==> src/rtl/pipeline_pkg.sv <==
// Shared pipeline definitions: datapath widths, NOP encoding, fetch FSM states
// and the instruction field ranges that IF and ID both slice.
package pipeline_pkg;

    localparam int PC_WIDTH    = 32;
    localparam int INSTR_WIDTH = 32;

    localparam logic [31:0] NOP_INSTR = 32'h0000_0000;

    localparam int OPCODE_MSB = 31;
    localparam int OPCODE_LSB = 26;
    localparam int FUNCT_MSB  = 5;
    localparam int FUNCT_LSB  = 0;

    typedef enum logic [1:0] {
        S_REQ  = 2'b00,
        S_HOLD = 2'b01,
        S_DROP = 2'b10
    } fetchState_t;

endpackage

==> src/rtl/if_id_reg.sv <==
// IF/ID pipeline register: a bubble squashes to a NOP, a load captures a new
// instruction, and otherwise the contents hold (stall).
module if_id_reg #(
    parameter int PC_WIDTH    = pipeline_pkg::PC_WIDTH,
    parameter int INSTR_WIDTH = pipeline_pkg::INSTR_WIDTH
) (
    input  logic                   clk,
    input  logic                   rst_n,
    input  logic                   load,
    input  logic                   bubble,
    input  logic [INSTR_WIDTH-1:0] nextInstr,
    input  logic [PC_WIDTH-1:0]    nextPc4,
    output logic                   valid,
    output logic [INSTR_WIDTH-1:0] instr,
    output logic [PC_WIDTH-1:0]    pc4
);
    import pipeline_pkg::*;

    // Pipeline register update; bubble wins over load
    always_ff @(posedge clk or negedge rst_n) begin
        if (!rst_n) begin
            valid <= 1'b0;
            instr <= INSTR_WIDTH'(NOP_INSTR);
            pc4   <= '0;
        end else if (bubble) begin
            valid <= 1'b0;
            instr <= INSTR_WIDTH'(NOP_INSTR);
        end else if (load) begin
            valid <= 1'b1;
            instr <= nextInstr;
            pc4   <= nextPc4;
        end else begin
            valid <= valid;
            instr <= instr;
            pc4   <= pc4;
        end
    end

endmodule

==> src/rtl/fetch_stage.sv <==
// Instruction fetch: PC, imem req/ack FSM with stall buffering and redirect
// squashing, feeding the IF/ID register.
module fetch_stage #(
    parameter int                   PC_WIDTH    = pipeline_pkg::PC_WIDTH,
    parameter logic [PC_WIDTH-1:0]  RESET_PC    = 32'h0000_0000,
    parameter int                   INSTR_WIDTH = pipeline_pkg::INSTR_WIDTH
) (
    input  logic                   clk,
    input  logic                   rst_n,
    output logic                   imem_req,
    output logic [PC_WIDTH-1:0]    imem_addr,
    input  logic                   imem_ack,
    input  logic [INSTR_WIDTH-1:0] imem_rdata,
    input  logic                   stall,
    input  logic                   redirect_valid,
    input  logic [PC_WIDTH-1:0]    redirect_pc,
    output logic                   if_id_valid,
    output logic [INSTR_WIDTH-1:0] if_id_instr,
    output logic [PC_WIDTH-1:0]    if_id_pc4,
    output logic [5:0]             if_id_opcode,
    output logic [5:0]             if_id_funct
);
    import pipeline_pkg::*;

    fetchState_t            stateReg, nextState;
    logic [PC_WIDTH-1:0]    pcReg, pcNext, pcPlus4, addrReg, addrNext;
    logic [INSTR_WIDTH-1:0] holdReg, holdNext, loadInstr;
    logic                   reqReg, reqNext, ackSeen, ifLoad, ifBubble;

    // An ack only counts while a request is actually on the bus
    assign ackSeen = imem_ack & reqReg;
    assign pcPlus4 = pcReg + PC_WIDTH'(4);

    // FSM, PC, hold buffer and registered imem request/address
    always_ff @(posedge clk or negedge rst_n) begin
        if (!rst_n) begin
            stateReg <= S_REQ;
            pcReg    <= RESET_PC;
            addrReg  <= RESET_PC;
            holdReg  <= INSTR_WIDTH'(NOP_INSTR);
            reqReg   <= 1'b0;
        end else begin
            stateReg <= nextState;
            pcReg    <= pcNext;
            addrReg  <= addrNext;
            holdReg  <= holdNext;
            reqReg   <= reqNext;
        end
    end

    // Next-state, PC and IF/ID control; redirect overrides stall everywhere
    always_comb begin
        nextState = stateReg;
        pcNext    = pcReg;
        holdNext  = holdReg;
        loadInstr = imem_rdata;
        ifLoad    = 1'b0;
        ifBubble  = 1'b0;
        if (redirect_valid) begin
            pcNext   = {redirect_pc[PC_WIDTH-1:2], 2'b00};
            holdNext = INSTR_WIDTH'(NOP_INSTR);
            ifBubble = 1'b1;
            case (stateReg)
                S_REQ:   nextState = (ackSeen || !reqReg) ? S_REQ : S_DROP;
                S_HOLD:  nextState = S_REQ;
                S_DROP:  nextState = ackSeen ? S_REQ : S_DROP;
                default: nextState = S_REQ;
            endcase
        end else begin
            case (stateReg)
                S_REQ: begin
                    if (ackSeen && !stall) begin
                        ifLoad = 1'b1;
                        pcNext = pcPlus4;
                    end else if (ackSeen) begin
                        holdNext  = imem_rdata;
                        nextState = S_HOLD;
                    end else if (!stall) begin
                        ifBubble = 1'b1;
                    end else begin
                        nextState = S_REQ;
                    end
                end
                S_HOLD: begin
                    if (!stall) begin
                        loadInstr = holdReg;
                        ifLoad    = 1'b1;
                        pcNext    = pcPlus4;
                        nextState = S_REQ;
                    end else begin
                        nextState = S_HOLD;
                    end
                end
                S_DROP: begin
                    if (ackSeen) begin
                        nextState = S_REQ;
                    end else begin
                        nextState = S_DROP;
                    end
                end
                default: nextState = S_REQ;
            endcase
        end
        reqNext  = (nextState != S_HOLD);
        // The abandoned address stays on the bus until its ack is absorbed
        addrNext = (nextState == S_DROP) ? addrReg : pcNext;
    end

    assign imem_req  = reqReg;
    assign imem_addr = addrReg;

    if_id_reg #(
        .PC_WIDTH    (PC_WIDTH),
        .INSTR_WIDTH (INSTR_WIDTH)
    ) uIfId (
        .clk       (clk),
        .rst_n     (rst_n),
        .load      (ifLoad),
        .bubble    (ifBubble),
        .nextInstr (loadInstr),
        .nextPc4   (pcPlus4),
        .valid     (if_id_valid),
        .instr     (if_id_instr),
        .pc4       (if_id_pc4)
    );

    assign if_id_opcode = if_id_instr[OPCODE_MSB:OPCODE_LSB];
    assign if_id_funct  = if_id_instr[FUNCT_MSB:FUNCT_LSB];

endmodule

==> config.mk <==
export PLATFORM = asap7
export DESIGN_NAME = fetch_stage
export DESIGN_NICKNAME = d
export VERILOG_FILES = /design/src/rtl/pipeline_pkg.sv /design/src/rtl/if_id_reg.sv /design/src/rtl/fetch_stage.sv
export SDC_FILE = /design/constraint.sdc
export NUM_CORES = 1
export LEC_CHECK = 0
export CORE_UTILIZATION = 49
export CORNER = BC
export DETAILED_ROUTE_END_ITERATION = 10
export DONT_BUFFER_PORTS = 1
export MAX_ROUTING_LAYER = M5
export PLACE_DENSITY = 0.62
export SYNTH_ARGS = -nofsm -noshare
export SYNTH_HDL_FRONTEND = slang
export SYNTH_HIERARCHICAL = 1
export SYNTH_MINIMUM_KEEP_SIZE = 0
export SYNTH_SLANG_ARGS = --single-unit
==> constraint.sdc <==
# times in ps, capacitances in fF
create_clock -name clk -period 675 [get_ports clk]
set_clock_uncertainty 20 [all_clocks]
set_input_delay 33.75 -clock clk [delete_from_list [all_inputs] [get_ports clk]]
set_output_delay 33.75 -clock clk [all_outputs]
set_load 10 [all_outputs]
==> results.sh, run 1 <==
export IMPL_wl_m4_um=314
export IMPL_core_area_um2=267
export IMPL_power_density_nw_per_um2=6360
export IMPL_layout_drive_gt1_share=0.379
export IMPL_gr_usage_m2=0.253
export IMPL_multi_input_area_um2=57.6
export IMPL_clk_latency_ps=64
export IMPL_numCtsBuffers=17
export IMPL_regArea_um2=62.2
export IMPL_start_util=0.501
export IMPL_syn_to_final_growth_pct=25.0
export IMPL_stdcell_count=1492
export IMPL_drv_cap=0
export IMPL_netlist_area_um2=134
export IMPL_fp_dieH_um=18.5
export IMPL_route_m3_wl_um=1480
export IMPL_rows=60
export IMPL_drt_iter0_markers=277
export IMPL_rsz0062_at_grt="no"
export IMPL_netlist_top_cells_area="DFFASRHQNx1 (46%), INVx1 (4.9%), AO21x1 (4.8%)"
export IMPL_slew_headroom=0.249
export IMPL_fin_setup_tns_ps=0
export IMPL_wl_m2_um=1170
export IMPL_wl_per_cell_um=2.04
export IMPL_fin_util=0.627
export IMPL_cts_tree="built"
export IMPL_netlist_area_leader_share=0.465
export IMPL_rrSetupSlack_ps=238
export IMPL_grtUsageTotal=0.136
export IMPL_yosys_area_top_type="DFFASRHQNx1"
export IMPL_postSynth_asyncResetShare=1.00
export IMPL_clk_pin_slew_ps=13
export IMPL_fin_nets=1428
export IMPL_critPathArrivalTime_ps=469
export IMPL_diodes=0
export IMPL_gr_total_overflow=0
export IMPL_end_kind="flip-flop"
export IMPL_synth_cell_types=40
export IMPL_cts_setup_buffers=0
export IMPL_dp_cells=1149
export IMPL_cts_root_buf="BUFx4"
export IMPL_drt_total_wl_um=3050
export IMPL_crit_required_ps=701
export IMPL_netlist_instances=947
export IMPL_grt_start_max_net_pins=108
export IMPL_clkSinkCount=164
export IMPL_vias=10205
export IMPL_crit_fanout=54
export IMPL_tightestPinTransition_ps=240
export IMPL_grt_pass1_wl_um=4640
export IMPL_worst_slack_ps=232
export IMPL_fin_crit_sh=0.657
export IMPL_maxSlewViolCount=0
export IMPL_ios=179
export IMPL_cellLeakagePower_nw=77.1
export IMPL_pre_cts_ws_ps=252
export IMPL_synth_comb_area_leader="compound AO/OA/AOI/OAI gates"
export IMPL_post_route_min_period_ps=443
export IMPL_htreeDepth=4
export IMPL_die_area_um2=343
export IMPL_gp_congestion=0.578
export IMPL_ir_drop_v=0.00275
export IMPL_seq_area_frac_synth=0.465
export IMPL_io_buffers=0
export IMPL_hold_path_class="input port to flip-flop"
export IMPL_synth_compound_area_share=0.214
export IMPL_cp_num_buf_inv=5
export IMPL_drc=0
export IMPL_synth_simple_area_share=0.191
export IMPL_grtUsagem4=0.0322
export IMPL_setup_violations=0
export IMPL_start_kind="input port"
export IMPL_cp_top_family="buffers and inverters"
export IMPL_status="complete, no violations"
export IMPL_fillers=1441
export IMPL_clock_path_buffers=2
export IMPL_synthFlopType="DFFASRHQNx1"
export IMPL_use_m3=0.204
export IMPL_synth_common_cells="DFFASRHQNx1 (164), INVx1 (150), AO21x1 (74)"
export IMPL_grt_pass1_vias=8807
export IMPL_synth_xor_area_frac=0.0264
export IMPL_viasPerCell=6.84
export IMPL_hpwl_um=1840
export IMPL_critPathKind="input port to flip-flop"
export IMPL_grt_busiest_layer="M2"
export IMPL_die_w_um=18.5
export IMPL_cp_cell_sequence="BUFx2 -> INVx1 -> BUFx3 -> OA21x2 -> OR2x2 -> INVx1 -> OA31x2 -> BUFx2 -> AND3x1"
export IMPL_synth_area_per_cell_um2=0.141
export IMPL_hold_viol_final=0
export IMPL_synth_fa_ha_area_frac=0
export IMPL_fmax_mhz=2260
export IMPL_yosysWarningCount=33
export IMPL_yosysMostFrequentCell="DFFASRHQNx1"
export IMPL_holdWs_ps=2.04
export IMPL_cpPeakStageDelay_ps=116
export IMPL_synth_seq_cells=164
export IMPL_cp_slowest_cell="INVx1"
export IMPL_drtAntennaViolNets=0
export IMPL_first_pass_iters=4
==> worst min-delay path, stage by stage <==
cell and delay (ps):
BUFx2 11, OR2x2 15, BUFx2 12, AND4x1 11, BUFx2 13
==> metrics by stage <==
| step | area (um^2) | total power, mW |
|---|---|---|
| 4_1_cts | 162 | 1.06 |
| 6_report | 167 | 1.06 |
| 3_3_place_gp | 137 | 0.680 |
| 2_1_floorplan | 141 | 0.666 |
| 3_5_place_dp | 137 | 0.681 |
| 5_1_grt | 167 | 1.10 |
==> final cells by class <==
cell class,instances,area share
Clock buffer,18,0.0206
Clock inverter,14,0.0193
Inverter,152,0.0408
Multi-Input combinational cell,548,0.345
Sequential cell,164,0.372
Tap cell,120,0.0209
Tie cell,164,0.0429
Timing Repair Buffer,312,0.139
==> power by group <==
part / switching, mW / internal, mW / total, mW
clock network: 0.171 / 0.161 / 0.332
logic: 0.253 / 0.118 / 0.370
registers: 0.0305 / 0.330 / 0.361
total: 0.454 / 0.609 / 1.06
==> cell usage in the layout (no fill, tap or decap), drive strengths merged, types with 4 or more instances in the layout <==
cell type / synthesis / routed
BUF: 81 / 330
DFFASRHQN: 164 / 164
TIEHI: 2 / 164
INV: 152 / 158
AO21: 87 / 87
NAND2: 54 / 54
NOR2: 48 / 48
OA211: 46 / 46
AND3: 40 / 40
OR3: 35 / 35
AO22: 35 / 35
AND2: 32 / 32
OR4: 26 / 26
OR2: 24 / 24
OA21: 19 / 19
OAI21: 15 / 15
AND4: 13 / 13
XOR2: 12 / 12
XNOR2: 10 / 10
AOI21: 10 / 10
OR5: 8 / 8
OA31: 8 / 8
CKINVDC: 0 / 8
AOI22: 6 / 6
AO221: 6 / 6
AO31: 4 / 4
==> worst paths after layout <==
path / start / end / depth (start not counted)
worst min register to register: imem_addr[7] / imem_addr[7] / 1
max in group asynchronous: rst_n / pcReg[11] / 7
min in group asynchronous: rst_n / imem_addr[31] / 6
worst max-delay path: redirect_valid / imem_addr[21] / 9
worst min-delay path: redirect_pc[20] / pcReg[20] / 5
worst max register to register: imem_req / imem_addr[12] / 7
==> sequential cells by signal (all words and copies together) (netlist names) <==
signal	flops
holdReg	32
imem_addr	32
imem_req	1
pcReg	32
stateReg	2
uIfId/instr	32
uIfId/pc4	32
uIfId/valid	1
==> metal layers <==
layer	share of wire	vias to the layer above
M1	-	3824
M2	0.38	5630
M3	0.48	639
M4	0.10	112
M5	0.029	0
M6	0	0
M7	0	-
==> what timing repair did <==
item                                    in CTS  in global routing
endpoints found under the setup margin       0                  0
hold endpoints to repair                   294                 78
hold buffers                               238                 71
==> cells by family (layout without fill, tap and decap cells) <==
| kind of cell | count (synthesis) | after routing |
|---|---|---|
| xor gates and xnor gates | 22 | 22 |
| AOI/OAI and AO/OA | 245 | 245 |
| other | 2 | 164 |
| buffers and inverters | 233 | 496 |
| and+or+nand+nor | 281 | 281 |
| DFF | 164 | 164 |
(Power assumes the default switching activity.)
==> run 2: changes to the inputs <==
==> constraint.sdc (replaced) <==
# times in ps, capacitances in fF
create_clock -name clk -period 470 [get_ports clk]
set_clock_uncertainty 20 [all_clocks]
set_input_delay 23.5 -clock clk [delete_from_list [all_inputs] [get_ports clk]]
set_output_delay 23.5 -clock clk [all_outputs]
set_load 10 [all_outputs]
==> run 2 against run 1 <==
Effect of this change:
- register-to-register slack lost 120 ps
- global-route usage about the same
- critical path depth is 1 lower
- clock power rose by 42%
- wire length is 3.4% higher
- core utilization is 2.4 points higher
- worst setup slack got worse by 120 ps
- sequential power rose by 43%
- sequential share of layout area is 1.3 points lower
- critical endpoint is now uIfId/pc4[23]
==> results.sh, run 2 (same netlist as run 1, synthesis figures left out) <==
export IMPL_crit_fanout=15
export IMPL_maxSlewViolCount=0
export IMPL_grt_pass1_wl_um=4610
export IMPL_status="complete, no violations"
export IMPL_wl_per_cell_um=1.98
export IMPL_fin_crit_sh=0.753
export IMPL_final_common_cell="BUFx2"
export IMPL_gr_total_overflow=0
export IMPL_die_w_um=18.5
export IMPL_post_route_min_period_ps=354
export IMPL_hold_viol_final=0
export IMPL_end_kind="flip-flop"
export IMPL_rr_startpoint="pcReg[2]"
export IMPL_cts_root_buf="BUFx4"
export IMPL_viasPerCell=6.65
export IMPL_layout_drive_gt1_share=0.420
export IMPL_drc=0
export IMPL_hold_path_class="input port to flip-flop"
export IMPL_critPathKind="flip-flop to flip-flop"
export IMPL_drt_iter0_markers=254
export IMPL_grtUsageTotal=0.135
export IMPL_start_util=0.501
export IMPL_cellLeakagePower_nw=82.0
export IMPL_switching_share=0.419
export IMPL_cp_cell_sequence="OR5x1 -> OR4x1 -> BUFx3 -> OR3x1 -> NAND2x1 -> AND2x2 -> AND3x1 -> AO21x2"
export IMPL_tightestPinTransition_ps=300
export IMPL_crit_required_ps=498
export IMPL_ios=179
export IMPL_cp_top_family="simple AND/OR/NAND/NOR gates"
export IMPL_fillers=1403
export IMPL_pwr_share_comb=0.357
export IMPL_fmax_mhz=2830
export IMPL_drtAntennaViolNets=0
export IMPL_clock_path_buffers=2
export IMPL_cts_setup_buffers=0
export IMPL_cp_slowest_cell="OR5x1"
export IMPL_hpwl_um=1860
export IMPL_regArea_um2=62.2
export IMPL_vias=10566
export IMPL_clk_latency_ps=64
export IMPL_core_area_um2=267
export IMPL_clkSinkCount=164
export IMPL_p_int_mw=0.896
export IMPL_setup_violations=0
export IMPL_rows=60
export IMPL_die_area_um2=343
export IMPL_worstHoldStart="redirect_pc[25]"
export IMPL_ir_drop_v=0.00367
export IMPL_start_kind="flip-flop"
export IMPL_startpoint="pcReg[2]"
export IMPL_cpPeakStageDelay_ps=72
export IMPL_power_density_nw_per_um2=8890
export IMPL_switching_power_mw=0.646
export IMPL_fp_dieH_um=18.5
export IMPL_stdcell_count=1589
export IMPL_syn_to_final_growth_pct=29.7
export IMPL_slew_headroom=0.0616
export IMPL_multi_input_area_um2=57.6
export IMPL_grt_start_max_net_pins=132
export IMPL_rsz0062_at_grt="no"
export IMPL_clkPwrFrac=0.307
export IMPL_gp_congestion=0.565
export IMPL_fin_setup_tns_ps=0
export IMPL_numCtsBuffers=17
export IMPL_cp_num_buf_inv=1
export IMPL_first_pass_iters=4
export IMPL_cts_tree="built"
export IMPL_grt_pass1_vias=8904
export IMPL_drt_total_wl_um=3150
export IMPL_htreeDepth=4
export IMPL_layout_common_cells="BUFx2 (401), DFFASRHQNx1 (164), TIEHIx1 (164)"
export IMPL_fin_nets=1525
export IMPL_dp_cells=1155
export IMPL_critPathArrivalTime_ps=381
export IMPL_io_buffers=0
export IMPL_clk_pin_slew_ps=15
export IMPL_seqPwrFrac=0.336
export IMPL_diodes=0
export IMPL_drv_cap=0
## run 2: changes by cell type in the layout (fill, tap and decap cells not counted), moves of 2 or more
cell,delta
BUFx2,+92
BUFx3,+5
CKINVDCx8,-2
INVx3,+2
## run 2: layout make-up
type | instances | area share
multi-input cells | 548 | 0.332
clock inverters | 13 | 0.0139
well taps | 120 | 0.0202
repair buffers | 409 | 0.174
clock buffers | 19 | 0.0212
tie cells | 164 | 0.0413
flip-flops and latches | 164 | 0.358
inverters | 152 | 0.0393
## run 2: power groups by stage
stage	Sequential, mW	Combinational (mW)	Clock (mW)
floorplan	0.518	0.440	0
global placement	0.526	0.450	0
detailed placement	0.527	0.451	0
CTS	0.518	0.519	0.477
global route	0.522	0.570	0.493
finish	0.518	0.551	0.473
## run 2: worst paths after layout
path	endpoint	slack [ps]	cells after the start
max in group asynchronous	imem_addr[0]	321	6
min in group asynchronous	imem_addr[28]	5	6
worst min-delay path	pcReg[25]	1	6
worst max-delay path	uIfId/pc4[23]	116	8
worst max register to register	uIfId/pc4[23]	116	8
worst min register to register	imem_addr[5]	19	1
## run 2: what timing repair did
item                                    in CTS  in global routing
endpoints found under the setup margin       0                  0
endpoints found under the hold margin      294                 82
hold buffers                               238                164
## run 2: worst reg2reg max path, stage delays in order (launching register included)
cell and delay [ps]:
DFFASRHQNx1 66, OR5x1 74, OR4x1 57, BUFx3 31
OR3x1 34, NAND2x1 11, AND2x2 17, AND3x1 17
AO21x2 13
## run 2: routing by layer
| layer | wire length, um | global-route usage | vias up |
|---|---|---|---|
| M2 | 1210 | 0.254 | 5814 |
| M7 | 0 | - | - |
| M1 | - | - | 4018 |
| M5 | 82 | 0.0210 | 0 |
| M4 | 302 | 0.0296 | 102 |
| M3 | 1550 | 0.206 | 632 |
| M6 | 0 | - | 0 |
## run 2: through the flow
stage / setup slack [ps] / power, mW / hold slack (ps) / area, um^2 / util
finish: 116 / 1.54 / 1.13 / 174 / 0.651
global route: 111 / 1.58 / 0.506 / 174 / 0.651
CTS: 120 / 1.51 / -37.0 / 162 / 0.606
detailed placement: 123 / 0.977 / -4.40 / 138 / 0.517
global placement: 124 / 0.976 / -4.01 / 138 / 0.517
floorplan: 187 / 0.957 / -13.4 / 141 / -
